**config.mk**
```make
export PLATFORM = asap7
export DESIGN_NAME = arya_dmem_arbiter
export DESIGN_NICKNAME = d
export VERILOG_FILES = /design/src/rtl/arya_dmem_arbiter.sv
export SDC_FILE = /design/constraint.sdc
export NUM_CORES = 1
export LEC_CHECK = 0
export BUFFER_PORTS_ARGS = -buffer_cell BUFx2_ASAP7_75t_R
export CAP_MARGIN = 10
export CORE_MARGIN = 1
export CORE_UTILIZATION = 38
export CORNER = WC
export DETAILED_ROUTE_END_ITERATION = 12
export GPL_ROUTABILITY_DRIVEN = 1
export PLACE_DENSITY = 0.81
export SLEW_MARGIN = 25
export SYNTH_ARGS = -nofsm -noshare
export SYNTH_HDL_FRONTEND = slang
export SYNTH_SLANG_ARGS = --single-unit
```
**constraint.sdc**
```tcl
# times in ps, capacitances in fF
create_clock -name clk -period 700 [get_ports clk]
set_clock_uncertainty 5 [all_clocks]
set_input_delay 70 -clock clk [delete_from_list [all_inputs] [get_ports clk]]
set_output_delay 70 -clock clk [all_outputs]
set_load 10 [all_outputs]
```
**src/rtl/arya_dmem_arbiter.sv**
```systemverilog
`default_nettype none
// arya_dmem_arbiter: round-robin arbiter sharing one single-port, one-cycle-latency data memory
// among NUM_REQ requesters, with a bounded burst lock and a saturating conflict counter.
module arya_dmem_arbiter #(
  parameter int NUM_REQ    = 4,
  parameter int ADDR_WIDTH = 9,
  parameter int DATA_WIDTH = 64,
  parameter int MAX_BURST  = 8
) (
  input  logic                          clk,
  input  logic                          reset,
  input  logic [NUM_REQ-1:0]            req,
  input  logic [NUM_REQ-1:0]            req_we,
  input  logic [NUM_REQ-1:0]            req_lock,
  input  logic [NUM_REQ*ADDR_WIDTH-1:0] req_addr,
  input  logic [NUM_REQ*DATA_WIDTH-1:0] req_wdata,
  output logic [NUM_REQ-1:0]            gnt,
  output logic [NUM_REQ-1:0]            rd_valid,
  output logic [DATA_WIDTH-1:0]         rd_data,
  output logic                          mem_en,
  output logic                          mem_we,
  output logic [ADDR_WIDTH-1:0]         mem_addr,
  output logic [DATA_WIDTH-1:0]         mem_wdata,
  input  logic [DATA_WIDTH-1:0]         mem_rdata,
  input  logic                          stat_clear,
  output logic [31:0]                   conflict_cnt
);

  localparam int              PW          = $clog2(NUM_REQ);
  localparam logic [7:0]      BURST_LIMIT = 8'(MAX_BURST);
  localparam logic [PW-1:0]   LAST_IDX    = PW'(NUM_REQ - 1);

  logic [ADDR_WIDTH-1:0] addr_arr  [NUM_REQ];
  logic [DATA_WIDTH-1:0] wdata_arr [NUM_REQ];

  generate
    for (genvar i = 0; i < NUM_REQ; i++) begin : g_unpack
      assign addr_arr[i]  = req_addr[i*ADDR_WIDTH +: ADDR_WIDTH];
      assign wdata_arr[i] = req_wdata[i*DATA_WIDTH +: DATA_WIDTH];
    end
  endgenerate

  logic [PW-1:0]      ptr;
  logic [PW-1:0]      owner;
  logic               owner_vld;
  logic [7:0]         burst_cnt;

  logic [NUM_REQ-1:0] elig;
  logic [NUM_REQ-1:0] cand;
  logic [NUM_REQ-1:0] owner_oh;
  logic               others_req;
  logic               lock_hold;
  logic               burst_release;
  logic               locked;
  logic [PW-1:0]      ptr_eff;
  logic               win_vld;
  logic [PW-1:0]      win_idx;
  logic [3:0]         elig_cnt;
  int                 search_idx;

  function automatic logic [PW-1:0] next_idx(input logic [PW-1:0] x);
    return (x == LAST_IDX) ? '0 : x + 1'b1;
  endfunction

  assign rd_data = mem_rdata;

  always_comb begin
    elig          = req & ~gnt;
    owner_oh      = NUM_REQ'(1) << owner;
    others_req    = |(req & ~owner_oh);
    lock_hold     = owner_vld & req_lock[owner];
    // A full burst only yields when someone else is actually waiting.
    burst_release = lock_hold & (burst_cnt == BURST_LIMIT) & others_req;
    locked        = lock_hold & ~burst_release;
    cand          = locked ? (elig & owner_oh) : elig;
    ptr_eff       = (owner_vld && !locked) ? next_idx(owner) : ptr;

    win_vld    = 1'b0;
    win_idx    = '0;
    search_idx = 0;
    for (int k = 0; k < NUM_REQ; k++) begin
      search_idx = int'(ptr_eff) + k;
      if (search_idx >= NUM_REQ) search_idx = search_idx - NUM_REQ;
      if (!win_vld && cand[search_idx]) begin
        win_vld = 1'b1;
        win_idx = PW'(search_idx);
      end
    end

    elig_cnt = '0;
    for (int k = 0; k < NUM_REQ; k++) begin
      elig_cnt = elig_cnt + 4'(elig[k]);
    end
  end

  always_ff @(posedge clk or negedge reset) begin
    if (!reset) begin
      gnt       <= '0;
      rd_valid  <= '0;
      mem_en    <= 1'b0;
      mem_we    <= 1'b0;
      mem_addr  <= '0;
      mem_wdata <= '0;
      ptr       <= '0;
      owner     <= '0;
      owner_vld <= 1'b0;
      burst_cnt <= '0;
    end else begin
      gnt      <= '0;
      mem_en   <= win_vld;
      mem_we   <= 1'b0;
      rd_valid <= (mem_en && !mem_we) ? gnt : '0;
      if (win_vld) begin
        gnt       <= NUM_REQ'(1) << win_idx;
        mem_we    <= req_we[win_idx];
        mem_addr  <= addr_arr[win_idx];
        mem_wdata <= wdata_arr[win_idx];
      end

      if (locked) begin
        if (win_vld && (burst_cnt != BURST_LIMIT)) burst_cnt <= burst_cnt + 8'd1;
      end else begin
        owner_vld <= 1'b0;
        burst_cnt <= '0;
        if (win_vld) begin
          ptr <= next_idx(win_idx);
          if (req_lock[win_idx]) begin
            owner_vld <= 1'b1;
            owner     <= win_idx;
            burst_cnt <= 8'd1;
          end
        end else begin
          ptr <= ptr_eff;
        end
      end
    end
  end

  always_ff @(posedge clk or negedge reset) begin
    if (!reset) begin
      conflict_cnt <= '0;
    end else if (stat_clear) begin
      conflict_cnt <= '0;
    end else if ((elig_cnt >= 4'd2) && (conflict_cnt != 32'hFFFF_FFFF)) begin
      conflict_cnt <= conflict_cnt + 32'd1;
    end
  end

endmodule
`default_nettype wire

```
==> results of run 1 <==
worst register-to-register path, stage delays in order (launching register included):
cell and delay (ps):
DFFASRHQNx1 114, BUFx3 44, OR5x1 70, OA21x2 44, AO21x2 55, BUFx2 38
OA21x2 47, AND2x2 36, AO32x2 73, BUFx12f 47, AO221x1 68, OA22x2 43
routing by layer:
metal	GRT usage, %	share of wire, %
M7	0.0917	0.096
M6	0.980	0.91
M5	5.46	7.6
M4	7.35	18
M3	21.2	44
M2	22.4	30
final timing paths:
check	from	endpoint	slack, ps	cells past startpoint
worst max-delay path	owner[1]	mem_wdata[40]	4	11
worst min-delay path	req_wdata[177]	mem_wdata[49]	9	4
worst max register to register	owner[1]	mem_wdata[40]	4	11
worst min register to register	gnt[3]	rd_valid[3]	92	2
max in group asynchronous	reset	conflict_cnt[25]	525	5
min in group asynchronous	reset	mem_wdata[14]	21	4
cell usage in the layout, fill, tap and decap left out, types with 3 or more instances in the layout:
| cell type | netlist | layout |
|---|---|---|
| BUFx2 | 112 | 470 |
| DFFASRHQNx1 | 128 | 128 |
| TIEHIx1 | 1 | 128 |
| INVx1 | 126 | 126 |
| AND2x2 | 108 | 107 |
| AO221x1 | 75 | 75 |
| OA21x2 | 73 | 73 |
| OA22x2 | 73 | 73 |
| NAND2x1 | 50 | 50 |
| AND2x4 | 40 | 41 |
| AND3x1 | 30 | 30 |
| BUFx10 | 0 | 25 |
| OR3x1 | 18 | 18 |
| AOI21x1 | 17 | 17 |
| AO21x1 | 14 | 14 |
| OAI21x1 | 14 | 14 |
| OR4x1 | 12 | 12 |
| OR2x2 | 12 | 12 |
| NOR2x1 | 10 | 10 |
| OA211x2 | 10 | 10 |
| XNOR2x2 | 10 | 10 |
| BUFx3 | 9 | 9 |
| BUFx6f | 4 | 9 |
| OR5x1 | 5 | 5 |
| INVx3 | 0 | 5 |
| AO211x2 | 4 | 4 |
| AOI211x1 | 4 | 4 |
| BUFx12f | 4 | 4 |
| INVx4 | 0 | 3 |
| BUFx8 | 0 | 3 |
flip-flops by register name, summed over array words and instances, names as in the netlist:
register and cells:
gnt 4, burst_cnt 8, rd_valid 4, owner_vld 1, owner 2, mem_addr 9
ptr 2, mem_wdata 64, mem_en 1, mem_we 1, conflict_cnt 32
kinds of logic after synthesis:
group | count (synthesis) | share of synthesized area [%]
other | 1 | 0.0329
and+or+nand+nor | 289 | 21.2
DFF | 128 | 36.5
buffers and inverters | 257 | 12.2
xor gates and xnor gates | 12 | 1.45
AOI/OAI and AO/OA | 293 | 28.5
adders and majority gates | 1 | 0.0988
layout make-up:
class | count | area share [%]
multi-input combinational | 595 | 38.7
sequential | 128 | 27.6
timing repair buffer | 499 | 22.1
tie | 128 | 3.18
inverter | 127 | 3.18
clock buffer | 25 | 2.64
tap | 136 | 2.26
clock inverter | 7 | 0.315
where the power goes:
group,internal [µW],leakage (µW),switching (µW)
clock,109,0.103,70.1
sequential,256,0.288,22.0
combinational,556,1.52,670
per-stage QoR:
step	cells	worst slack [ps]	cell area, µm²	hold slack, ps
final	1645	4.29	176	9.12
after global routing	1645	-10.5	176	0.105
after CTS	1623	-6.20	173	1.16
after detailed placement	1581	-21.0	167	96.4
after global placement	1581	-16.1	167	97.3
after floorplan	1108	3.93	138	36.8
repair_timing:
item / CTS / global route
endpoints found under the hold margin: 57 / 11
hold buffers: 6 / 13
resized for setup: 7 / 31
endpoints found under the setup margin: 71 / 78
setup buffers: 4 / 6
gates cloned: 0 / 1
pin swaps: 3 / 8
==> flow_metrics.env, run 1 <==
export IMPL_drv_cap=0
export IMPL_grt_use_total_pct=11.5
export IMPL_status="complete, no violations"
export IMPL_max_stage_delay_ps=114
export IMPL_relSlewSlack_pct=27.2
export IMPL_cpLargestDelayFamily="compound AO/OA/AOI/OAI gates"
export IMPL_chipHeight_um=20.7
export IMPL_cp_num_buf_inv=3
export IMPL_start_util_pct=38.8
export IMPL_vias=11900
export IMPL_crit_path_max_fanout=37
export IMPL_numCtsBuffers=17
export IMPL_ys_warnings_count=1
export IMPL_area_delta_synth_final_pct=32.4
export IMPL_ctsRootBufferMaster="BUFx4"
export IMPL_leakage_uw=1.91
export IMPL_synth_area_leaders="DFFASRHQNx1, AO221x1, OA22x2"
export IMPL_h_tree_depth=4
export IMPL_grt_ovfl_total=0
export IMPL_dr_pass1_iters=4
export IMPL_drive_gt1_share_pct=57.7
export IMPL_max_freq_ghz=1.44
export IMPL_multi_input_area_um2=68.1
export IMPL_drt_m2_wl_um=1240
export IMPL_rows=68
export IMPL_synthFlopType="DFFASRHQNx1"
export IMPL_grt_max_degree=71
export IMPL_seq_area_frac_synth_pct=36.5
export IMPL_crit_path_cell_trace="BUFx3 -> OR5x1 -> OA21x2 -> AO21x2 -> BUFx2 -> OA21x2 -> AND2x2 -> AO32x2 -> BUFx12f -> AO221x1 -> OA22x2"
export IMPL_critPathSlowestCell="DFFASRHQNx1"
export IMPL_die_w_um=20.7
export IMPL_crit_path_end_kind="register"
export IMPL_cp_required_ps=807
export IMPL_cts_sinks=128
export IMPL_io_pins=550
export IMPL_io_buffers=421
export IMPL_clock_latency_ps=125
export IMPL_synth_cells=981
export IMPL_fin_total_pwr_uw=1690
export IMPL_m4_length_um=750
export IMPL_synthTopCellsByCount="DFFASRHQNx1, INVx1, BUFx2, AND2x2, AO221x1"
export IMPL_grt_first_pass_wirelength_um=6130
export IMPL_syn_area_per_cell_um2=0.135
export IMPL_arrival_ps=803
export IMPL_drt_iter0_markers=197
export IMPL_seqCellArea_um2=48.5
export IMPL_cts_buffer_depth=2
export IMPL_crit_type="register to register"
export IMPL_min_period_ps=696
export IMPL_cpMostUsedCell="OA21x2"
export IMPL_drt_wl_total_um=4190
export IMPL_synth_top_area_share_pct=36.5
export IMPL_diodes=0
export IMPL_vdd_drop_max_uv=4220
export IMPL_synth_most_common_cell="DFFASRHQNx1"
export IMPL_num_nets_final=1867
export IMPL_place_congestion=0.628
export IMPL_die_area_um2=428
export IMPL_via_per_inst=7.24
export IMPL_antenna_left=0
export IMPL_hold_viol=0
export IMPL_yosysTopAreaCell="DFFASRHQNx1"
export IMPL_dp_hpwl_um=3210
export IMPL_critPathLaunchType="register"
export IMPL_mappedNetlistArea_um2=133
export IMPL_fillCellCount=1684
export IMPL_tns_ps=0
export IMPL_post_route_period_util_pct=99.4
export IMPL_dr_wl_m3_um=1830
export IMPL_grt_pass1_vias=11100
export IMPL_powerDensity_nw_per_um2=9590
export IMPL_drcViolationCount=0
export IMPL_finalMaxSlewViolations=0
export IMPL_tritoncts="done"
export IMPL_synthArstFlopShare_pct=100
export IMPL_setup_viol=0
export IMPL_ys_ff_latch=128
export IMPL_worst_pin_slew_ps=233
export IMPL_utilization_pct=51.4
export IMPL_hold_class="primary input to register"
export IMPL_ys_types=39
export IMPL_routedWlPerCell_um=2.54
export IMPL_rsz0062_at_grt="true"
export IMPL_core_area_um2=342
export IMPL_clk_pin_slew_ps=22
No activity file was read; power rests on OpenSTA's default activity.
==> inputs of run 2 (changes only) <==
==> constraint.sdc (replaced) <==
# times in ps, capacitances in fF
create_clock -name clk -period 700 [get_ports clk]
set_clock_uncertainty 5 [all_clocks]
set_input_delay 140 -clock clk [delete_from_list [all_inputs] [get_ports clk]]
set_output_delay 140 -clock clk [all_outputs]
set_load 10 [all_outputs]
==> run 2 against run 1 <==
Non-clock buffer count rose by 10. Highest routed layer is now M6. Utilization rose by 0.50 points. Worst hold slack improved by 28 ps. Fmax fell by 0.51%. Cell count rose by 0.61%. Power rose by 3.4%. Design area rose by 0.98%. Wire length rose by 0.31%. Setup slack got worse by 3.5 ps. Clock power barely moved. Largest power group unchanged. Largest cell class unchanged.
==> flow_metrics.env, run 2 (synthesis gave the netlist of run 1 again) <==
export IMPL_critPathLaunchType="register"
export IMPL_place_congestion=0.617
export IMPL_start_util_pct=38.8
export IMPL_finalMaxSlewViolations=0
export IMPL_r2r_cells=13
export IMPL_grt_max_degree=63
export IMPL_area_delta_synth_final_pct=33.7
export IMPL_numCtsBuffers=17
export IMPL_h_tree_depth=4
export IMPL_post_route_period_util_pct=99.9
export IMPL_clk_pin_slew_ps=22
export IMPL_most_common_layout_cells="BUFx2, DFFASRHQNx1, TIEHIx1, INVx1, AND2x2"
export IMPL_die_w_um=20.7
export IMPL_dr_pass1_iters=4
export IMPL_cp_num_cells=13
export IMPL_vias=12000
export IMPL_crit_path_max_fanout=16
export IMPL_io_buffers=421
export IMPL_drt_iter0_markers=318
export IMPL_tritoncts="done"
export IMPL_critPathSlowestCell="DFFASRHQNx1"
export IMPL_die_area_um2=428
export IMPL_rsz0062_at_grt="true"
export IMPL_drive_gt1_share_pct=58.1
export IMPL_final_area_um2=178
export IMPL_arrival_ps=788
export IMPL_grt_ovfl_total=0
export IMPL_cpLargestDelayFamily="compound AO/OA/AOI/OAI gates"
export IMPL_diodes=0
export IMPL_largest_reg_flops=64
export IMPL_crit_path_cell_trace="INVx1 -> OA211x2 -> OR3x1 -> AO21x2 -> BUFx3 -> AO211x2 -> AND3x2 -> AOI211x1 -> BUFx3 -> BUFx12f -> AND2x4 -> OA21x2 -> OA22x2"
export IMPL_regMostFlops="mem_wdata"
export IMPL_grt_use_total_pct=11.3
export IMPL_cts_hold_buf=0
export IMPL_ctsRootBufferMaster="BUFx4"
export IMPL_max_stage_delay_ps=108
export IMPL_setup_viol=0
export IMPL_io_pins=550
export IMPL_drt_wl_total_um=4200
export IMPL_rows=68
export IMPL_tns_ps=0
export IMPL_grt_first_pass_wirelength_um=6050
export IMPL_drv_cap=0
export IMPL_worst_pin_slew_ps=219
export IMPL_hold_viol=0
export IMPL_relSlewSlack_pct=31.5
export IMPL_crit_type="register to register"
export IMPL_chipHeight_um=20.7
export IMPL_max_freq_ghz=1.43
export IMPL_dp_hpwl_um=3190
export IMPL_drcViolationCount=0
export IMPL_fin_total_pwr_uw=1740
export IMPL_powerDensity_nw_per_um2=9810
export IMPL_core_area_um2=342
export IMPL_cts_buffer_depth=2
export IMPL_clock_latency_ps=126
export IMPL_vdd_drop_max_uv=4180
export IMPL_final_common_cell="BUFx2"
export IMPL_grt_pass1_vias=11200
export IMPL_top_regs="mem_wdata x64, conflict_cnt x32, mem_addr x9"
export IMPL_cp_required_ps=789
export IMPL_cp_num_buf_inv=4
export IMPL_routedWlPerCell_um=2.54
export IMPL_status="complete, no violations"
export IMPL_crit_path_end_kind="register"
export IMPL_hold_class="primary input to async pin"
export IMPL_cpMostUsedCell="BUFx3"
export IMPL_min_period_ps=699
export IMPL_r2r_setup_slack_ps=0.7
export IMPL_dpl_cell_area_um2=169
export IMPL_utilization_pct=51.9
export IMPL_num_nets_final=1877
export IMPL_leakage_uw=1.96
export IMPL_antenna_left=0
export IMPL_cts_sinks=128
export IMPL_via_per_inst=7.25
[run 2: changes by cell type in the layout (fill, tap and decap cells not counted)]
cell,delta
AND2x2,-3
AND2x4,+3
AND5x1,-1
AND5x2,+1
BUFx10,-4
BUFx12f,+4
BUFx2,+1
BUFx3,+4
BUFx4,+1
BUFx4f,-1
BUFx5,+1
BUFx6f,+4
INVx4,-2
INVx5,+2
[run 2: metrics by stage]
step	hold WS [ps]	std cells	setup slack (ps)
after floorplan	98.0	1108	3.93
after global placement	97.8	1605	-26.9
after detailed placement	96.7	1605	-29.6
after CTS	40.4	1638	6.74
after global routing	35.0	1655	-12.6
final	37.1	1655	0.750
[run 2: what timing repair did]
| item | in CTS | in global routing |
|---|---|---|
| setup buffers | 1 | 13 |
| cloned | 0 | 4 |
| endpoints found under the hold margin | 0 | 0 |
| gates resized for setup | 0 | 33 |
| setup endpoints to repair | 49 | 69 |
| pin swaps | 0 | 28 |
[run 2: report_power, final]
part           switching, µW  total [µW]  internal (µW)
registers               22.9         279            256
logic                    689        1290            596
clock network           70.9         177            106
[run 2: area by class of cell]
class	instances	area [µm²]
fill	1671	164
tap	136	3.97
sequential	128	48.5
tie	128	5.60
timing repair buffer	509	40.3
multi-input combinational	595	68.5
inverter	127	5.58
clock buffer	25	4.52
clock inverter	7	0.583
[run 2: final timing paths]
check                           startpoint          endpoint
worst max-delay path              owner[1]     mem_wdata[20]
worst max register to register    owner[1]     mem_wdata[20]
worst min register to register      mem_en       rd_valid[2]
min in group clk                stat_clear  conflict_cnt[23]
max in group asynchronous            reset     mem_wdata[36]
worst min-delay path                 reset  conflict_cnt[11]
[run 2: per-layer routing]
metal | global-route usage (%) | routed length, µm | up-vias
M1 | - | - | 4258
M2 | 22.4 | 1240 | 6165
M3 | 20.2 | 1820 | 1200
M4 | 7.46 | 788 | 343
M5 | 5.47 | 321 | 40
M6 | 0.980 | 35 | 0
M7 | 0 | 0 | -
==> inputs of run 3 (changes only) <==
Settings changed: PLACE_DENSITY 0.81 to 0.78.
Clock period 700 ps to 890 ps, I/O delays scaled along.
==> run 3 against run 2 <==
Via count fell by 4.7%. Worst hold slack improved by 19 ps. Utilization fell by 2.2 points. Sequential cell count did not move. Cell count fell by 4.0%. Critical path depth fell by 4. First-iteration DRC count fell by 12%. Count of clock-buffer cells in the layout fell by 3. Sequential share of layout area rose by 1.2 points.
==> flow_metrics.env, run 3 (synthesis gave the netlist of run 1 again) <==
export IMPL_regMostFlops="mem_wdata"
export IMPL_grt_pass1_vias=10700
export IMPL_critPathSlowestCell="DFFASRHQNx1"
export IMPL_grt_ovfl_total=0
export IMPL_max_stage_delay_ps=137
export IMPL_m4_length_um=687
export IMPL_switchingPower_uw=588
export IMPL_crit_path_max_fanout=57
export IMPL_cp_required_ps=979
export IMPL_netSwitchingFraction_pct=46.4
export IMPL_h_tree_depth=4
export IMPL_hold_class="primary input to async pin"
export IMPL_r2r_setup_slack_ps=76
export IMPL_grt_max_degree=72
export IMPL_worst_pin_slew_ps=247
export IMPL_critPathLaunchType="register"
export IMPL_max_freq_ghz=1.23
export IMPL_relSlewSlack_pct=22.9
export IMPL_dr_wl_m3_um=1680
export IMPL_place_congestion=0.598
export IMPL_hold_viol=0
export IMPL_die_w_um=20.7
export IMPL_arrival_ps=903
export IMPL_cts_hold_buf=0
export IMPL_cts_setup_buffers=0
export IMPL_final_common_cell="BUFx2"
export IMPL_cts_buffer_depth=2
export IMPL_min_period_ps=814
export IMPL_numCtsBuffers=17
export IMPL_ctsRootBufferMaster="BUFx4"
export IMPL_chipHeight_um=20.7
export IMPL_core_area_um2=342
export IMPL_cts_repair_resized=0
export IMPL_drcViolationCount=0
export IMPL_area_delta_synth_final_pct=27.9
export IMPL_dr_pass1_iters=4
export IMPL_internal_power_uw=677
export IMPL_drv_cap=0
export IMPL_grt_first_pass_wirelength_um=5830
export IMPL_rows=68
export IMPL_powerDensity_nw_per_um2=7450
export IMPL_clock_latency_ps=127
export IMPL_die_area_um2=428
export IMPL_vias=11400
export IMPL_crit_path_end_kind="register"
export IMPL_crit_type="register to register"
export IMPL_dp_hpwl_um=3070
export IMPL_clk_pin_slew_ps=23
export IMPL_crit_path_cell_trace="INVx1 -> OA211x2 -> OR3x1 -> AO21x2 -> OAI21x1 -> AND3x4 -> BUFx3 -> AO221x1 -> OA22x2"
export IMPL_num_nets_final=1810
export IMPL_grt_use_total_pct=10.9
export IMPL_start_util_pct=38.8
export IMPL_finalMaxSlewViolations=0
export IMPL_io_pins=550
export IMPL_largest_reg_flops=64
export IMPL_post_route_period_util_pct=91.5
export IMPL_vdd_drop_max_uv=2380
export IMPL_setup_viol=0
export IMPL_drive_gt1_share_pct=56.0
export IMPL_drt_m2_wl_um=1230
export IMPL_leakage_uw=1.79
export IMPL_tns_ps=0
export IMPL_routedWlPerCell_um=2.47
export IMPL_combPwrFrac_pct=71.5
export IMPL_drt_iter0_markers=280
export IMPL_pwr_share_clk_pct=10.9
export IMPL_tritoncts="done"
export IMPL_most_common_layout_cells="BUFx2, DFFASRHQNx1, TIEHIx1, INVx1, AND2x2"
export IMPL_holdWs_ps=56.0
export IMPL_status="complete, no violations"
export IMPL_cts_sinks=128
export IMPL_antenna_left=0
export IMPL_drt_wl_total_um=3930
export IMPL_rsz0062_at_grt="false"
export IMPL_io_buffers=421
export IMPL_pwr_share_seq_pct=17.6
export IMPL_top_regs="mem_wdata x64, conflict_cnt x32, mem_addr x9"
export IMPL_via_per_inst=7.20
export IMPL_diodes=0
## run 3: cell types whose count changed in the layout (fill, tap and decap cells not counted), sizes merged
cell	delta
BUF	-70
CKINVDC	+1
INV	+2
## run 3: path summary, 6_finish.rpt
path	start	cells past startpoint	end
min in group clk	stat_clear	2	conflict_cnt[2]
max in group asynchronous	reset	3	mem_wdata[42]
worst max-delay path	owner[1]	9	mem_wdata[21]
worst min register to register	gnt[1]	2	rd_valid[1]
worst max register to register	owner[1]	9	mem_wdata[21]
worst min-delay path	reset	1	conflict_cnt[7]
## run 3: layer usage
metal  GRT usage (%)  up-vias  share of wire [%]
M4              7.20      293                 17
M3              19.3     1030                 43
M6              1.40        2                1.3
M7                 0        -                  0
M5              4.69       58                7.2
M1                 -     4124                  -
M2              22.1     5932                 31
## run 3: stage by stage
stage | utilization [%] | worst slack, ps | total power, µW | std cells | cell area, µm²
floorplan | - | 161 | 1020 | 1108 | 138
global placement | 48.1 | 74.7 | 1120 | 1555 | 164
detailed placement | 48.1 | 73.9 | 1130 | 1555 | 164
CTS | 49.6 | 91.1 | 1270 | 1587 | 170
global route | 49.7 | 53.7 | 1310 | 1588 | 170
finish | 49.7 | 75.8 | 1270 | 1588 | 170
## run 3: power by group through the flow
stage | Combinational [µW] | Clock [µW] | Sequential [µW]
after CTS | 906 | 140 | 223
after global routing | 941 | 145 | 225
after detailed placement | 904 | 0 | 226
after floorplan | 805 | 0 | 219
after global placement | 897 | 0 | 225
final | 906 | 138 | 223
## run 3: critical path, delay by kind of cell (launching register included)
family	cells	cell delay, ps
compound gates	5	305
buf+inv	2	158
flops	1	137
simple gates	2	135
## run 3: area by class of cell
cell class                      count  area (µm²)
Clock buffer                       22        4.17
Clock inverter                     10        1.12
Fill cell                        1697         172
Inverter                          127        5.58
Multi-Input combinational cell    595        68.1
Sequential cell                   128        48.5
Tap cell                          136        3.97
Tie cell                          128        5.60
Timing Repair Buffer              442        32.9
